===== src/rtl/fll_ctrl.sv =====
`timescale 1ns/1ps
`default_nettype none
// ============================================================================
// Module   : fll_ctrl
// Purpose  : Frequency-lock controller. Sequences the pfd (reset, settle,
//            measure) and binary-searches the DCO code until neither the
//            fast nor the slow indication appears over a full window.
// Ports    : ref_clk   - the only clock
//            rst       - asynchronous active-high reset
//            start     - pulse, begins acquisition from IDLE
//            stop      - level, forces IDLE (highest priority)
//            fast/slow - pfd indications, asynchronous to ref_clk
//            pfd_rst_n - active-low reset to the pfd
//            dco_code  - registered DCO control word
//            busy      - high in every state except IDLE
//            locked    - high while lock is held
//            sat       - clip indication (FLL_CTRL_SAT_EN builds only)
// Config   : `define FLL_CTRL_SAT_EN adds the sat port and stops acquisition
//            after 3 consecutive clipped adjusts in the same direction.
// Revision : 1.0 - initial release
// ============================================================================
module fll_ctrl #(
  parameter int CODE_W    = 8,
  parameter int CODE_INIT = 128,
  parameter int STEP_INIT = 32,
  parameter int SETTLE    = 8,
  parameter int WIN       = 64,
  parameter int LOCK_CNT  = 4
) (
  input  logic              ref_clk,
  input  logic              rst,
  input  logic              start,
  input  logic              stop,
  input  logic              fast,
  input  logic              slow,
  output logic              pfd_rst_n,
  output logic [CODE_W-1:0] dco_code,
  output logic              busy,
  output logic              locked
`ifdef FLL_CTRL_SAT_EN
  ,
  output logic              sat
`endif
);

  typedef enum logic [2:0] {
    ST_IDLE    = 3'd0,
    ST_CLEAR   = 3'd1,
    ST_SETTLE  = 3'd2,
    ST_MEASURE = 3'd3,
    ST_ADJUST  = 3'd4
  } state_t;

  typedef enum logic [1:0] {
    DIR_NONE = 2'd0,
    DIR_UP   = 2'd1,
    DIR_DN   = 2'd2
  } dir_t;

  localparam int CNT_MAX = (WIN > SETTLE) ? WIN : SETTLE;
  localparam int CNT_W   = $clog2(CNT_MAX);
  localparam int INB_W   = $clog2(LOCK_CNT + 1);

  localparam logic [CNT_W-1:0]  c_cnt_one    = CNT_W'(1);
  localparam logic [CNT_W-1:0]  c_clear_last = CNT_W'(1);
  localparam logic [CNT_W-1:0]  c_settle_last = CNT_W'(SETTLE - 1);
  localparam logic [CNT_W-1:0]  c_win_last   = CNT_W'(WIN - 1);
  localparam logic [INB_W-1:0]  c_inb_one    = INB_W'(1);
  localparam logic [INB_W-1:0]  c_lock_last  = INB_W'(LOCK_CNT - 1);
  localparam logic [INB_W-1:0]  c_lock_cnt   = INB_W'(LOCK_CNT);
  localparam logic [CODE_W-1:0] c_code_init  = CODE_W'(CODE_INIT);
  localparam logic [CODE_W-1:0] c_step_init  = CODE_W'(STEP_INIT);
  localparam logic [CODE_W-1:0] c_step_one   = CODE_W'(1);

  state_t             state_q, state_d;
  logic [CNT_W-1:0]   cnt_q, cnt_d;
  logic [CODE_W-1:0]  code_q, code_d;
  logic [CODE_W-1:0]  step_q, step_d;
  dir_t               dir_q, dir_d;
  logic [INB_W-1:0]   inb_q, inb_d;
  logic               locked_q, locked_d;
  logic               f_seen_q, f_seen_d;
  logic               s_seen_q, s_seen_d;
  logic [1:0]         fast_sync_q, slow_sync_q;

  dir_t               w_dir_new;
  logic [CODE_W-1:0]  w_step_eff;
  logic [CODE_W:0]    w_sum, w_diff;
  logic [CODE_W-1:0]  w_code_adj;

`ifdef FLL_CTRL_SAT_EN
  logic               sat_q, sat_d;
  logic [1:0]         clip_cnt_q, clip_cnt_d;
  dir_t               clip_dir_q, clip_dir_d;
  logic               w_clip;
`endif

  // 2-flop synchronizers; flushed in CLEAR so a stale event from the
  // previous iteration cannot leak into the next window.
  always_ff @(posedge ref_clk or posedge rst) begin
    if (rst) begin
      fast_sync_q <= 2'b00;
      slow_sync_q <= 2'b00;
    end else if (state_q == ST_CLEAR) begin
      fast_sync_q <= 2'b00;
      slow_sync_q <= 2'b00;
    end else begin
      fast_sync_q <= {fast_sync_q[0], fast};
      slow_sync_q <= {slow_sync_q[0], slow};
    end
  end

  // Adjust arithmetic, evaluated from the sticky flags of the last window.
  always_comb begin
    w_dir_new = DIR_NONE;
    if (f_seen_q && !s_seen_q) begin
      w_dir_new = DIR_UP;
    end else if (s_seen_q && !f_seen_q) begin
      w_dir_new = DIR_DN;
    end

    // Losing lock always falls back to the finest step; otherwise a
    // reversal halves the step before it is applied.
    w_step_eff = step_q;
    if (locked_q) begin
      w_step_eff = c_step_one;
    end else if (dir_q != DIR_NONE && w_dir_new != DIR_NONE && dir_q != w_dir_new) begin
      w_step_eff = (step_q > c_step_one) ? (step_q >> 1) : c_step_one;
    end

    // One extra bit catches carry-out / borrow so results clip, never wrap.
    w_sum  = {1'b0, code_q} + {1'b0, w_step_eff};
    w_diff = {1'b0, code_q} - {1'b0, w_step_eff};
    if (w_dir_new == DIR_UP) begin
      w_code_adj = w_sum[CODE_W] ? '1 : w_sum[CODE_W-1:0];
    end else begin
      w_code_adj = w_diff[CODE_W] ? '0 : w_diff[CODE_W-1:0];
    end
`ifdef FLL_CTRL_SAT_EN
    w_clip = (w_dir_new == DIR_UP) ? w_sum[CODE_W] : w_diff[CODE_W];
`endif
  end

  always_comb begin
    state_d  = state_q;
    cnt_d    = cnt_q;
    code_d   = code_q;
    step_d   = step_q;
    dir_d    = dir_q;
    inb_d    = inb_q;
    locked_d = locked_q;
    f_seen_d = f_seen_q;
    s_seen_d = s_seen_q;
`ifdef FLL_CTRL_SAT_EN
    sat_d      = sat_q;
    clip_cnt_d = clip_cnt_q;
    clip_dir_d = clip_dir_q;
`endif

    if (stop) begin
      // dco_code deliberately holds its value here.
      state_d  = ST_IDLE;
      cnt_d    = '0;
      locked_d = 1'b0;
    end else begin
      case (state_q)
        ST_IDLE: begin
          if (start) begin
            state_d  = ST_CLEAR;
            cnt_d    = '0;
            code_d   = c_code_init;
            step_d   = c_step_init;
            dir_d    = DIR_NONE;
            inb_d    = '0;
            locked_d = 1'b0;
`ifdef FLL_CTRL_SAT_EN
            sat_d      = 1'b0;
            clip_cnt_d = 2'd0;
            clip_dir_d = DIR_NONE;
`endif
          end
        end
        ST_CLEAR: begin
          f_seen_d = 1'b0;
          s_seen_d = 1'b0;
          if (cnt_q == c_clear_last) begin
            state_d = ST_SETTLE;
            cnt_d   = '0;
          end else begin
            cnt_d = cnt_q + c_cnt_one;
          end
        end
        ST_SETTLE: begin
          if (cnt_q == c_settle_last) begin
            state_d = ST_MEASURE;
            cnt_d   = '0;
          end else begin
            cnt_d = cnt_q + c_cnt_one;
          end
        end
        ST_MEASURE: begin
          f_seen_d = f_seen_q | fast_sync_q[1];
          s_seen_d = s_seen_q | slow_sync_q[1];
          if (cnt_q == c_win_last) begin
            state_d = ST_ADJUST;
            cnt_d   = '0;
          end else begin
            cnt_d = cnt_q + c_cnt_one;
          end
        end
        ST_ADJUST: begin
          state_d = ST_CLEAR;
          cnt_d   = '0;
          if (w_dir_new != DIR_NONE) begin
            code_d   = w_code_adj;
            step_d   = w_step_eff;
            dir_d    = w_dir_new;
            inb_d    = '0;
            locked_d = 1'b0;
`ifdef FLL_CTRL_SAT_EN
            if (w_clip) begin
              sat_d      = 1'b1;
              clip_cnt_d = (clip_cnt_q != 2'd0 && clip_dir_q == w_dir_new) ?
                           clip_cnt_q + 2'd1 : 2'd1;
              clip_dir_d = w_dir_new;
              if (clip_cnt_d == 2'd3) begin
                state_d = ST_IDLE;
              end
            end else begin
              sat_d      = 1'b0;
              clip_cnt_d = 2'd0;
            end
`endif
          end else if (!f_seen_q && !s_seen_q) begin
            // In-band window; the count saturates once lock is reached.
            if (inb_q < c_lock_cnt) begin
              inb_d = inb_q + c_inb_one;
            end
            if (inb_q >= c_lock_last) begin
              locked_d = 1'b1;
            end
          end else begin
            // Both flags: glitch window, code untouched.
            inb_d = '0;
            if (locked_q) begin
              locked_d = 1'b0;
              step_d   = c_step_one;
            end
          end
        end
        default: begin
          state_d = ST_IDLE;
          cnt_d   = '0;
        end
      endcase
    end
  end

  always_ff @(posedge ref_clk or posedge rst) begin
    if (rst) begin
      state_q  <= ST_IDLE;
      cnt_q    <= '0;
      code_q   <= c_code_init;
      step_q   <= c_step_init;
      dir_q    <= DIR_NONE;
      inb_q    <= '0;
      locked_q <= 1'b0;
      f_seen_q <= 1'b0;
      s_seen_q <= 1'b0;
    end else begin
      state_q  <= state_d;
      cnt_q    <= cnt_d;
      code_q   <= code_d;
      step_q   <= step_d;
      dir_q    <= dir_d;
      inb_q    <= inb_d;
      locked_q <= locked_d;
      f_seen_q <= f_seen_d;
      s_seen_q <= s_seen_d;
    end
  end

`ifdef FLL_CTRL_SAT_EN
  always_ff @(posedge ref_clk or posedge rst) begin
    if (rst) begin
      sat_q      <= 1'b0;
      clip_cnt_q <= 2'd0;
      clip_dir_q <= DIR_NONE;
    end else begin
      sat_q      <= sat_d;
      clip_cnt_q <= clip_cnt_d;
      clip_dir_q <= clip_dir_d;
    end
  end

  assign sat = sat_q;
`endif

  assign dco_code  = code_q;
  assign busy      = (state_q != ST_IDLE);
  assign locked    = locked_q;
  assign pfd_rst_n = (state_q == ST_SETTLE) || (state_q == ST_MEASURE) ||
                     (state_q == ST_ADJUST);

endmodule
`default_nettype wire


===== config.mk =====
export PLATFORM = ihp-sg13g2
export DESIGN_NAME = fll_ctrl
export DESIGN_NICKNAME = d
export VERILOG_FILES = /design/src/rtl/fll_ctrl.sv
export SDC_FILE = /design/constraint.sdc
export NUM_CORES = 1
export LEC_CHECK = 0
export BUFFER_PORTS_ARGS = -buffer_cell sg13g2_buf_2
export CORE_ASPECT_RATIO = 1.5
export CORE_MARGIN = 20
export CORE_UTILIZATION = 67
export CTS_CLUSTER_DIAMETER = 40
export DETAILED_ROUTE_END_ITERATION = 7
export PLACE_DENSITY = 0.89
export SLEW_MARGIN = 0
export SYNTH_ARGS = -nofsm -noshare
export SYNTH_HDL_FRONTEND = slang
export SYNTH_SLANG_ARGS = --single-unit

===== constraint.sdc =====
create_clock -name ref_clk -period 6.46 [get_ports ref_clk]
set_clock_uncertainty 0.05 [all_clocks]
set_input_delay 1.292 -clock ref_clk [delete_from_list [all_inputs] [get_ports ref_clk]]
set_output_delay 1.292 -clock ref_clk [all_outputs]
set_load 0.03 [all_outputs]

==> results of run 1 <==
==> worst max path at each step <==
stage | to | cells past startpoint | slack [ps]
5_1_grt | dco_code[6]$_DFFE_PP0P_ | 10 | 3540
2_1_floorplan | dco_code[6]$_DFFE_PP0P_ | 11 | 3860
4_1_cts | dco_code[6]$_DFFE_PP0P_ | 10 | 3740
3_5_place_dp | dco_code[6]$_DFFE_PP0P_ | 10 | 3500
3_3_place_gp | dco_code[6]$_DFFE_PP0P_ | 10 | 3620
6_report | dco_code[6]$_DFFE_PP0P_ | 10 | 3720
==> critical path: cells and delay by family <==
kind	cells	cell delay [ps]
and+or+nand+nor	7	1220
AOI/OAI and AO/OA	2	210
buffers and inverters	1	70
==> routing by layer <==
| metal | vias up | global-route usage |
|---|---|---|
| Metal5 | - | 0 |
| Metal4 | 0 | 0.003790 |
| Metal3 | 131 | 0.09574 |
| Metal2 | 1308 | 0.2598 |
| Metal1 | 1466 | - |
==> layout make-up <==
type | instances | area, µm² | share of cell area
Multi-Input combinational cell | 312 | 3081 | 0.5626
Sequential cell | 37 | 1813 | 0.3310
Timing Repair Buffer | 40 | 319.3 | 0.05832
Clock buffer | 9 | 130.6 | 0.02386
Inverter | 21 | 116.1 | 0.02121
Clock inverter | 3 | 16.33 | 0.002982
==> state kept, by name, indices dropped and copies added (netlist names) <==
register and flops:
inb_q 3, dco_code 8, slow_sync_q 2, cnt_q 6
locked 1, fast_sync_q 2, s_seen_q 1, state_q 3
step_q 8, dir_q 2, f_seen_q 1
==> cells in the mapped netlist (3+ instances only) <==
cell,number,area [µm²]
and3_1,5,63.50
nor2_1,32,232.2
xnor2_1,11,159.7
nor2b_1,16,145.2
o21ai_1,41,372.0
nor4_1,3,32.66
buf_1,4,29.03
a22oi_1,11,119.3
nor3_1,13,117.9
xor2_1,4,58.06
buf_8,4,94.35
nand3_1,21,190.5
mux2_1,6,108.9
and2_1,9,81.65
or2_1,3,27.22
nand2_1,34,246.8
nand2b_1,19,172.4
or3_1,4,50.80
inv_1,20,108.9
a221oi_1,8,116.1
a21o_1,14,177.8
a21oi_1,37,335.7
nand4_1,9,97.98
buf_4,6,87.09
dfrbpq_1,37,1813
==> per-stage QoR <==
step	instances	total power, W	hold WS [ps]	setup slack (ps)	instance area (µm²)
after global placement	410	0.0005302	198.9	3616	5329
after CTS	422	0.0006402	212.8	3743	5476
final	422	0.0006401	212.0	3722	5476
after detailed placement	410	0.0005354	202.0	3500	5329
after floorplan	387	0.0005088	196.4	3862	5284
after global routing	422	0.0006708	225.6	3543	5476
==> kinds of logic after synthesis <==
family / count (synthesis) / synth area share
compound gates: 112 / 0.2149
xor+xnor: 15 / 0.04121
buf+inv: 38 / 0.07384
flops: 37 / 0.3431
mux: 6 / 0.02061
simple gates: 179 / 0.3063
==> power by group through the flow <==
stage	registers (W)	logic (W)	clock network, W
2_1_floorplan	0.000363	0.000146	0
3_3_place_gp	0.000366	0.000164	0
3_5_place_dp	0.000367	0.000169	0
4_1_cts	0.000363	0.000169	0.000108
5_1_grt	0.000365	0.000188	0.000118
6_report	0.000363	0.000171	0.000106
==> flow_metrics.env, run 1 <==
export IMPL_grt_overflow=0
export IMPL_start_kind="input port"
export IMPL_wl_metal4_um=771
export IMPL_vias_per_cell=6.884
export IMPL_cts_tree="done"
export IMPL_whs_path_depth=1
export IMPL_min_period_over_period=0.4238
export IMPL_n_antenna_cell=0
export IMPL_cellLeakagePower_nw=159.5
export IMPL_first_global_vias=2612
export IMPL_swShare=0.2754
export IMPL_gp_congestion=0.4874
export IMPL_worstPathArrival_ps=2800
export IMPL_grt_usage=0.08422
export IMPL_core_um2=7620
export IMPL_synth_ff_type="dfrbpq_1"
export IMPL_power_share_clock=0.165
export IMPL_final_nets=427
export IMPL_cts_root_buf="buf_4"
export IMPL_maxSlewHeadroom=0.8421
export IMPL_drive_above_1_share=0.08057
export IMPL_cp_startpoint="start"
export IMPL_ys_seq_area_frac=0.3431
export IMPL_route_metal3_wl_um=3395
export IMPL_synthDistinctLibCells=39
export IMPL_crit_fanout=7
export IMPL_wl_metal2_um=5552
export IMPL_rsz0062_at_grt="false"
export IMPL_max_freq_mhz=365.3
export IMPL_final_fill_count=371
export IMPL_setup_violations_final=0
export IMPL_ir_drop_mv=1.984
export IMPL_crit_chain="buf_2 > o21ai_1 > nor2_1 > nand3_1 > nor2_1 > nand2b_1 > a221oi_1 > or3_1 > nand4_1 > nand3_1"
export IMPL_holdCritPathClass="flip-flop to flip-flop"
export IMPL_power_density_nw_per_um2=116.9
export IMPL_insertion_delay_ps=230
export IMPL_maxSlewViolCount=0
export IMPL_cts_buffer_depth=2
export IMPL_r2r_start="f_seen_q$_DFFE_PP0P_"
export IMPL_hold_end="slow_sync_q[1]$_DFF_PP0_"
export IMPL_hold_viol_final=0
export IMPL_cts_htree_levels=3
export IMPL_critical_path_max_stage_delay_ps=300
export IMPL_yosysWarnings=1
export IMPL_routed_wl_um=9719
export IMPL_syn_nets=393
export IMPL_critical_path_class="input port to flip-flop"
export IMPL_worstReg2RegEnd="dco_code[6]$_DFFE_PP0P_"
export IMPL_highest_layer="Metal4"
export IMPL_min_from="slow_sync_q[0]$_DFF_PP0_"
export IMPL_max_cap_violations=0
export IMPL_seqPwrFrac=0.568
export IMPL_wire_per_inst_um=23.03
export IMPL_antenna_found_initial=0
export IMPL_grt_max_degree=9
export IMPL_ios=17
export IMPL_final_common_cell="o21ai_1"
export IMPL_dpl_hpwl_um=7633
export IMPL_outcome="complete, no violations"
export IMPL_syn_to_final_growth_pct=3.640
export IMPL_combPwrFrac=0.267
export IMPL_numClockSinks=37
export IMPL_syn_area_um2=5284
export IMPL_place_port_buffers=16
export IMPL_die_h_um=148.8
export IMPL_drt_iter0_markers=258
export IMPL_ys_seq_elements=37
export IMPL_avgSynthCellArea_um2=13.65
export IMPL_die_area_um2=16740
export IMPL_drv_fanout=0
export IMPL_grt_pass1_wl_um=15820
export IMPL_finalSetupTns_ps=0
export IMPL_cts_made_buffers=9
export IMPL_cp_slowest_cell="nand3_1"
export IMPL_cts_setup_buffers=0
export IMPL_cp_data_required_time_ps=6520
export IMPL_detail_route_antenna_nets=0
export IMPL_p_int_w=0.0004637
export IMPL_die_x_um=112.5
export IMPL_critPathCaptureType="flip-flop"
export IMPL_dr_total_vias=2905
export IMPL_ctsHoldBuffers=0
export IMPL_final_cell_mix="o21ai_1, a21oi_1, dfrbpq_1"
export IMPL_fin_util=0.7186
export IMPL_ff2ff_path_depth=11
export IMPL_layout_min_cycle_time_ps=2738
export IMPL_path_clk_slew_ps=40
export IMPL_initial_utilization=0.6933
export IMPL_worstMarginPinSlew_ps=395.8
export IMPL_post_route_drc_count=0
export IMPL_power_net_switching_w=0.0001763
export IMPL_rows=28
export IMPL_syn_inst=387
export IMPL_taps=0
export IMPL_regToRegSetupSlack_ps=3820
export IMPL_drtPass1Iterations=4
export IMPL_cts_resized_gates=0
No activity file was read; power rests on OpenSTA's default activity.
==> inputs of run 2 (changes only) <==
ABC_AREA = 1   (was unset)
CORE_UTILIZATION = 55   (was 67)
PLACE_DENSITY = 0.79   (was 0.89)
clock period = 2.43 ns   (was 6.46 ns; I/O delays follow)
==> run 2 against run 1 <==
Flip-flop and latch count unchanged. Non-clock buffer count fell by 12. Sequential power rose to 2.7 times the previous value. Largest cell class unchanged. Synthesized area down 17%. Core utilization decreased by 10 points. Critical endpoint unchanged.
==> flow_metrics.env, run 2 <==
export IMPL_syn_area_um2=4389
export IMPL_ctsHoldBuffers=0
export IMPL_synthDistinctLibCells=24
export IMPL_critPathCaptureType="flip-flop"
export IMPL_synth_area_top_cells="dfrbpq_1, nand2_1, nand2_2, inv_1, o21ai_1"
export IMPL_final_cell_mix="nand2_1, inv_1, dfrbpq_1"
export IMPL_synth_top_area_frac=0.4130
export IMPL_first_global_vias=2114
export IMPL_crit_fanout=7
export IMPL_place_port_buffers=16
export IMPL_holdCritPathClass="flip-flop to flip-flop"
export IMPL_rsz0062_at_grt="false"
export IMPL_post_dp_cell_area_um2=4572
export IMPL_avgSynthCellArea_um2=12.91
export IMPL_route_metal3_wl_um=2968
export IMPL_outcome="complete, no violations"
export IMPL_ir_drop_mv=4.160
export IMPL_core_um2=7671
export IMPL_worstMarginPinSlew_ps=394.1
export IMPL_grt_pass1_wl_um=13360
export IMPL_wl_metal2_um=5040
export IMPL_layout_min_cycle_time_ps=2232
export IMPL_insertion_delay_ps=230
export IMPL_synth_top_area_cell="dfrbpq_1"
export IMPL_synth_ff_type="dfrbpq_1"
export IMPL_grt_usage=0.07193
export IMPL_cts_root_buf="buf_4"
export IMPL_final_fill_count=444
export IMPL_antenna_found_initial=0
export IMPL_syn_nets=346
export IMPL_cts_resized_gates=0
export IMPL_maxSlewHeadroom=0.8428
export IMPL_critical_path_max_stage_delay_ps=260
export IMPL_grt_max_degree=9
export IMPL_rows=28
export IMPL_synth_common_cells="nand2_1, inv_1, dfrbpq_1"
export IMPL_drv_fanout=0
export IMPL_grt_overflow=0
export IMPL_max_cap_violations=0
export IMPL_dr_total_vias=2307
export IMPL_die_area_um2=16870
export IMPL_cts_buffer_depth=2
export IMPL_syn_to_final_growth_pct=7.524
export IMPL_wire_per_inst_um=22.25
export IMPL_cellLeakagePower_nw=201.1
export IMPL_cts_made_buffers=9
export IMPL_cts_htree_levels=3
export IMPL_routed_wl_um=8366
export IMPL_path_clk_slew_ps=40
export IMPL_min_period_over_period=0.9183
export IMPL_n_antenna_cell=0
export IMPL_post_route_drc_count=0
export IMPL_yosysWarnings=1
export IMPL_dpl_hpwl_um=6572
export IMPL_wl_metal4_um=357
export IMPL_cts_setup_buffers=0
export IMPL_crit_chain="inv_2 > nand3_1 > nand2_2 > inv_1 > nand2_1 > nand2_2 > xor2_1 > nand2b_2 > nand2_2 > nand2_2 > nand2_2 > nand2_2 > nand2_2 > nand2_2 > nand2_2 > nand2_2 > nand3_1 > a21oi_1 > nand2_1 > nand2_1 > nand2_1"
export IMPL_worstPathArrival_ps=2290
export IMPL_die_x_um=112.9
export IMPL_final_cell_count_no_fill=376
export IMPL_critical_path_class="flip-flop to flip-flop"
export IMPL_fin_area_um2=4719
export IMPL_ys_seq_area_frac=0.4130
export IMPL_numClockSinks=37
export IMPL_cp_slowest_cell="nand3_1"
export IMPL_maxSlewViolCount=0
export IMPL_crit_family="simple AND/OR/NAND/NOR gates"
export IMPL_ys_seq_elements=37
export IMPL_synth_most_common_cell="nand2_1"
export IMPL_cpMostUsedCell="nand2_2"
export IMPL_start_kind="flip-flop"
export IMPL_initial_utilization=0.5721
export IMPL_vias_per_cell=6.136
export IMPL_finalSetupTns_ps=0
export IMPL_setup_violations_final=0
export IMPL_crit_buf_inv=2
export IMPL_detail_route_antenna_nets=0
export IMPL_final_nets=381
export IMPL_taps=0
export IMPL_final_common_cell="nand2_1"
export IMPL_ios=17
export IMPL_cts_tree="done"
export IMPL_max_freq_mhz=448.1
export IMPL_drt_iter0_markers=155
export IMPL_dp_cells=364
export IMPL_gp_congestion=0.4843
export IMPL_hold_viol_final=0
export IMPL_drive_above_1_share=0.1463
export IMPL_cp_data_required_time_ps=2490
export IMPL_drtPass1Iterations=4
export IMPL_syn_inst=340
export IMPL_die_h_um=149.4
export IMPL_power_density_nw_per_um2=392.5
[run 2: power by group]
part           internal (W)  switching, W  total, W
sequential         0.000941     0.0000415  0.000983
clock              0.000139      0.000145  0.000284
combinational      0.000198      0.000387  0.000585
total               0.00128      0.000574   0.00185
[run 2: worst paths after layout]
path                       depth (start not counted)                        to  slack, ps                     start
setup / recovery                                  21   dco_code[6]$_DFFE_PP0P_        200      f_seen_q$_DFFE_PP0P_
hold / removal                                     1  fast_sync_q[1]$_DFF_PP0_        220  fast_sync_q[0]$_DFF_PP0_
setup reg to reg                                  21   dco_code[6]$_DFFE_PP0P_        200      f_seen_q$_DFFE_PP0P_
hold reg to reg                                    1  fast_sync_q[1]$_DFF_PP0_        220  fast_sync_q[0]$_DFF_PP0_
max in group asynchronous                          4      s_seen_q$_DFFE_PP0P_       1240                       rst
min in group asynchronous                          2    state_q[1]$_DFFE_PP0P_        550                       rst
[run 2: cell type report]
type | count | area [µm²] | share of cell area
multi-input combinational | 252 | 2268 | 0.4806
sequential | 37 | 1813 | 0.3841
inverter | 47 | 259.5 | 0.05498
timing repair buffer | 28 | 232.2 | 0.04921
clock buffer | 9 | 130.6 | 0.02768
clock inverter | 3 | 16.33 | 0.003460
[run 2: cells by family (layout without fill, tap and decap cells)]
family | after synthesis | in the layout | synth area share
AO/OA/AOI/OAI | 56 | 56 | 0.1219
AND/OR/NAND/NOR | 184 | 184 | 0.3551
flip-flops | 37 | 37 | 0.4130
XOR/XNOR | 12 | 12 | 0.03969
buffers and inverters | 51 | 87 | 0.07028
[run 2: through the flow]
| step | hold WS [ps] | utilization | worst slack [ps] | power, W |
|---|---|---|---|---|
| after CTS | 217.3 | 0.6152 | 238.4 | 0.001856 |
| after floorplan | 196.4 | - | 621.7 | 0.001419 |
| after global routing | 218.2 | 0.6152 | 32.80 | 0.001950 |
| final | 215.8 | 0.6152 | 198.5 | 0.001852 |
| after detailed placement | 203.1 | 0.5960 | 263.4 | 0.001567 |
| after global placement | 198.4 | 0.5960 | 325.5 | 0.001555 |
[run 2: per-layer routing]
metal   share of wire  GRT usage  vias up
Metal5              0          0        -
Metal4          0.043          0        0
Metal3           0.35    0.08690       59
Metal2           0.60     0.2180     1044
Metal1              -          -     1204
==> inputs of run 3 (changes only) <==
CAP_MARGIN = 40   (was unset)
MAX_ROUTING_LAYER = Metal4   (was unset)
PLACE_DENSITY = 0.78   (was 0.79)
==> run 3 against run 2 <==
First-iteration DRC count decreased by 15%. Wire length decreased by 2.8%. Sequential power about the same. Count of clock-buffer cells in the layout unchanged.
==> flow_metrics.env, run 3 (synthesized netlist as in run 2, its figures left out) <==
export IMPL_cts_htree_levels=3
export IMPL_cp_slowest_cell="nand3_1"
export IMPL_initial_utilization=0.5721
export IMPL_swShare=0.3056
export IMPL_dpl_hpwl_um=6466
export IMPL_die_x_um=112.9
export IMPL_wl_metal2_um=4439
export IMPL_rsz0062_at_grt="false"
export IMPL_taps=0
export IMPL_outcome="complete, no violations"
export IMPL_wl_metal4_um=734
export IMPL_wire_per_inst_um=21.52
export IMPL_maxSlewHeadroom=0.8463
export IMPL_critical_path_class="flip-flop to flip-flop"
export IMPL_die_h_um=149.4
export IMPL_first_global_vias=2208
export IMPL_ir_drop_mv=13.06
export IMPL_antenna_found_initial=0
export IMPL_dr_total_vias=2304
export IMPL_cts_root_buf="buf_4"
export IMPL_grt_usage=0.1010
export IMPL_final_cell_mix="nand2_1, inv_1, dfrbpq_1"
export IMPL_place_port_buffers=16
export IMPL_final_cell_count_no_fill=378
export IMPL_rows=28
export IMPL_grt_max_degree=9
export IMPL_drt_iter0_markers=132
export IMPL_cts_resized_gates=0
export IMPL_holdCritPathClass="flip-flop to flip-flop"
export IMPL_top_usage_layer="Metal2"
export IMPL_worstMarginPinSlew_ps=385.5
export IMPL_cpMostUsedCell="nand2_2"
export IMPL_p_int_w=0.001278
export IMPL_core_um2=7671
export IMPL_path_clk_slew_ps=40
export IMPL_grt_pass1_wl_um=13310
export IMPL_cts_buffer_depth=2
export IMPL_numClockSinks=37
export IMPL_syn_to_final_growth_pct=8.020
export IMPL_crit_chain="inv_2 > nand3_1 > nand2_2 > nand4_1 > nand2_2 > nand2_2 > nand2_2 > nand2_2 > nand2_2 > nand2_2 > nand2_2 > nand2_2 > nand2_2 > nand2_2 > nand2_2 > nand2_2 > nand2_2 > nand3_1 > nand4_1 > nand2_1 > nand2_1 > nand2_1"
export IMPL_combPwrFrac=0.312
export IMPL_setup_violations_final=0
export IMPL_grtUsagemetal4=0.002888
export IMPL_route_metal3_wl_um=2959
export IMPL_final_fill_count=446
export IMPL_cellLeakagePower_nw=197.2
export IMPL_drv_fanout=0
export IMPL_power_share_clock=0.154
export IMPL_seqPwrFrac=0.533
export IMPL_cts_made_buffers=9
export IMPL_finalSetupTns_ps=0
export IMPL_cp_data_required_time_ps=2490
export IMPL_drtPass1Iterations=4
export IMPL_post_route_drc_count=0
export IMPL_insertion_delay_ps=220
export IMPL_power_density_nw_per_um2=388.4
export IMPL_maxSlewViolCount=0
export IMPL_routed_wl_um=8134
export IMPL_crit_buf_inv=1
export IMPL_final_common_cell="nand2_1"
export IMPL_critPathCaptureType="flip-flop"
export IMPL_hold_viol_final=0
export IMPL_use_metal3=0.09016
export IMPL_final_nets=383
export IMPL_vias_per_cell=6.095
export IMPL_crit_family="simple AND/OR/NAND/NOR gates"
export IMPL_detail_route_antenna_nets=0
export IMPL_grt_overflow=0
export IMPL_worstPathArrival_ps=2250
export IMPL_min_period_over_period=0.9018
export IMPL_critical_path_max_stage_delay_ps=270
export IMPL_dp_cells=365
export IMPL_ios=17
export IMPL_max_freq_mhz=456.3
export IMPL_n_antenna_cell=0
export IMPL_fin_util=0.6180
export IMPL_layout_min_cycle_time_ps=2191
export IMPL_regToRegSetupSlack_ps=240
export IMPL_power_net_switching_w=0.0005627
export IMPL_die_area_um2=16870
export IMPL_gp_congestion=0.5956
export IMPL_start_kind="flip-flop"
export IMPL_drive_above_1_share=0.1481
export IMPL_cts_tree="done"
export IMPL_hold_ws_ps=213.1
export IMPL_crit_fanout=8
export IMPL_max_cap_violations=0
export IMPL_grtUsagemetal2=0.2137
-- run 3: cell types whose count changed in the layout (fill, tap and decap cells not counted), sizes merged --
cell and delta:
buf +2
-- run 3: worst paths after layout --
kind | depth (start not counted) | start | end
min reg2reg | 1 | slow_sync_q[0]$_DFF_PP0_ | slow_sync_q[1]$_DFF_PP0_
max | 22 | f_seen_q$_DFFE_PP0P_ | dco_code[6]$_DFFE_PP0P_
max in group asynchronous | 4 | rst | state_q[2]$_DFFE_PP0P_
max reg2reg | 22 | f_seen_q$_DFFE_PP0P_ | dco_code[6]$_DFFE_PP0P_
min | 1 | slow_sync_q[0]$_DFF_PP0_ | slow_sync_q[1]$_DFF_PP0_
min in group asynchronous | 2 | rst | fast_sync_q[0]$_DFF_PP0_
-- run 3: metrics by stage --
| stage | area, µm² | worst slack, ps | total power [W] |
|---|---|---|---|
| 2_1_floorplan | 4389 | 621.7 | 0.001419 |
| 3_3_place_gp | 4580 | 283.7 | 0.001555 |
| 3_5_place_dp | 4580 | 230.1 | 0.001565 |
| 4_1_cts | 4727 | 217.5 | 0.001851 |
| 5_1_grt | 4741 | 39.61 | 0.001954 |
| 6_report | 4741 | 238.6 | 0.001841 |
-- run 3: repair_timing --
action                     CTS  global route
hold buffers                 0             0
setup buffers                0             1
setup endpoints to repair    0             5
-- run 3: final cells by class --
| type | count | area, µm² | share of cell area |
|---|---|---|---|
| repair buffers | 30 | 254.0 | 0.05358 |
| multi-input cells | 252 | 2268 | 0.4784 |
| flip-flops and latches | 37 | 1813 | 0.3823 |
| clock inverters | 3 | 16.33 | 0.003444 |
| clock buffers | 9 | 130.6 | 0.02755 |
| inverters | 47 | 259.5 | 0.05473 |
-- run 3: metal layers --
| layer | share of wire | up-vias |
|---|---|---|
| Metal1 | - | 1209 |
| Metal2 | 0.55 | 1016 |
| Metal3 | 0.36 | 79 |
| Metal4 | 0.090 | 0 |
| Metal5 | 0 | - |
-- run 3: power by group through the flow --
stage | logic [W] | registers, W | clock network (W)
after global placement | 0.000565 | 0.000989 | 0
after floorplan | 0.000439 | 0.000980 | 0
after CTS | 0.000576 | 0.000981 | 0.000294
after global routing | 0.000645 | 0.000986 | 0.000323
after detailed placement | 0.000573 | 0.000991 | 0
final | 0.000575 | 0.000982 | 0.000284
-- run 3: worst register-to-register path, delay by kind of cell (launching register included) --
family	cells	stage delay, ps
DFF	1	220
buffers and inverters	1	50
and+or+nand+nor	21	1760
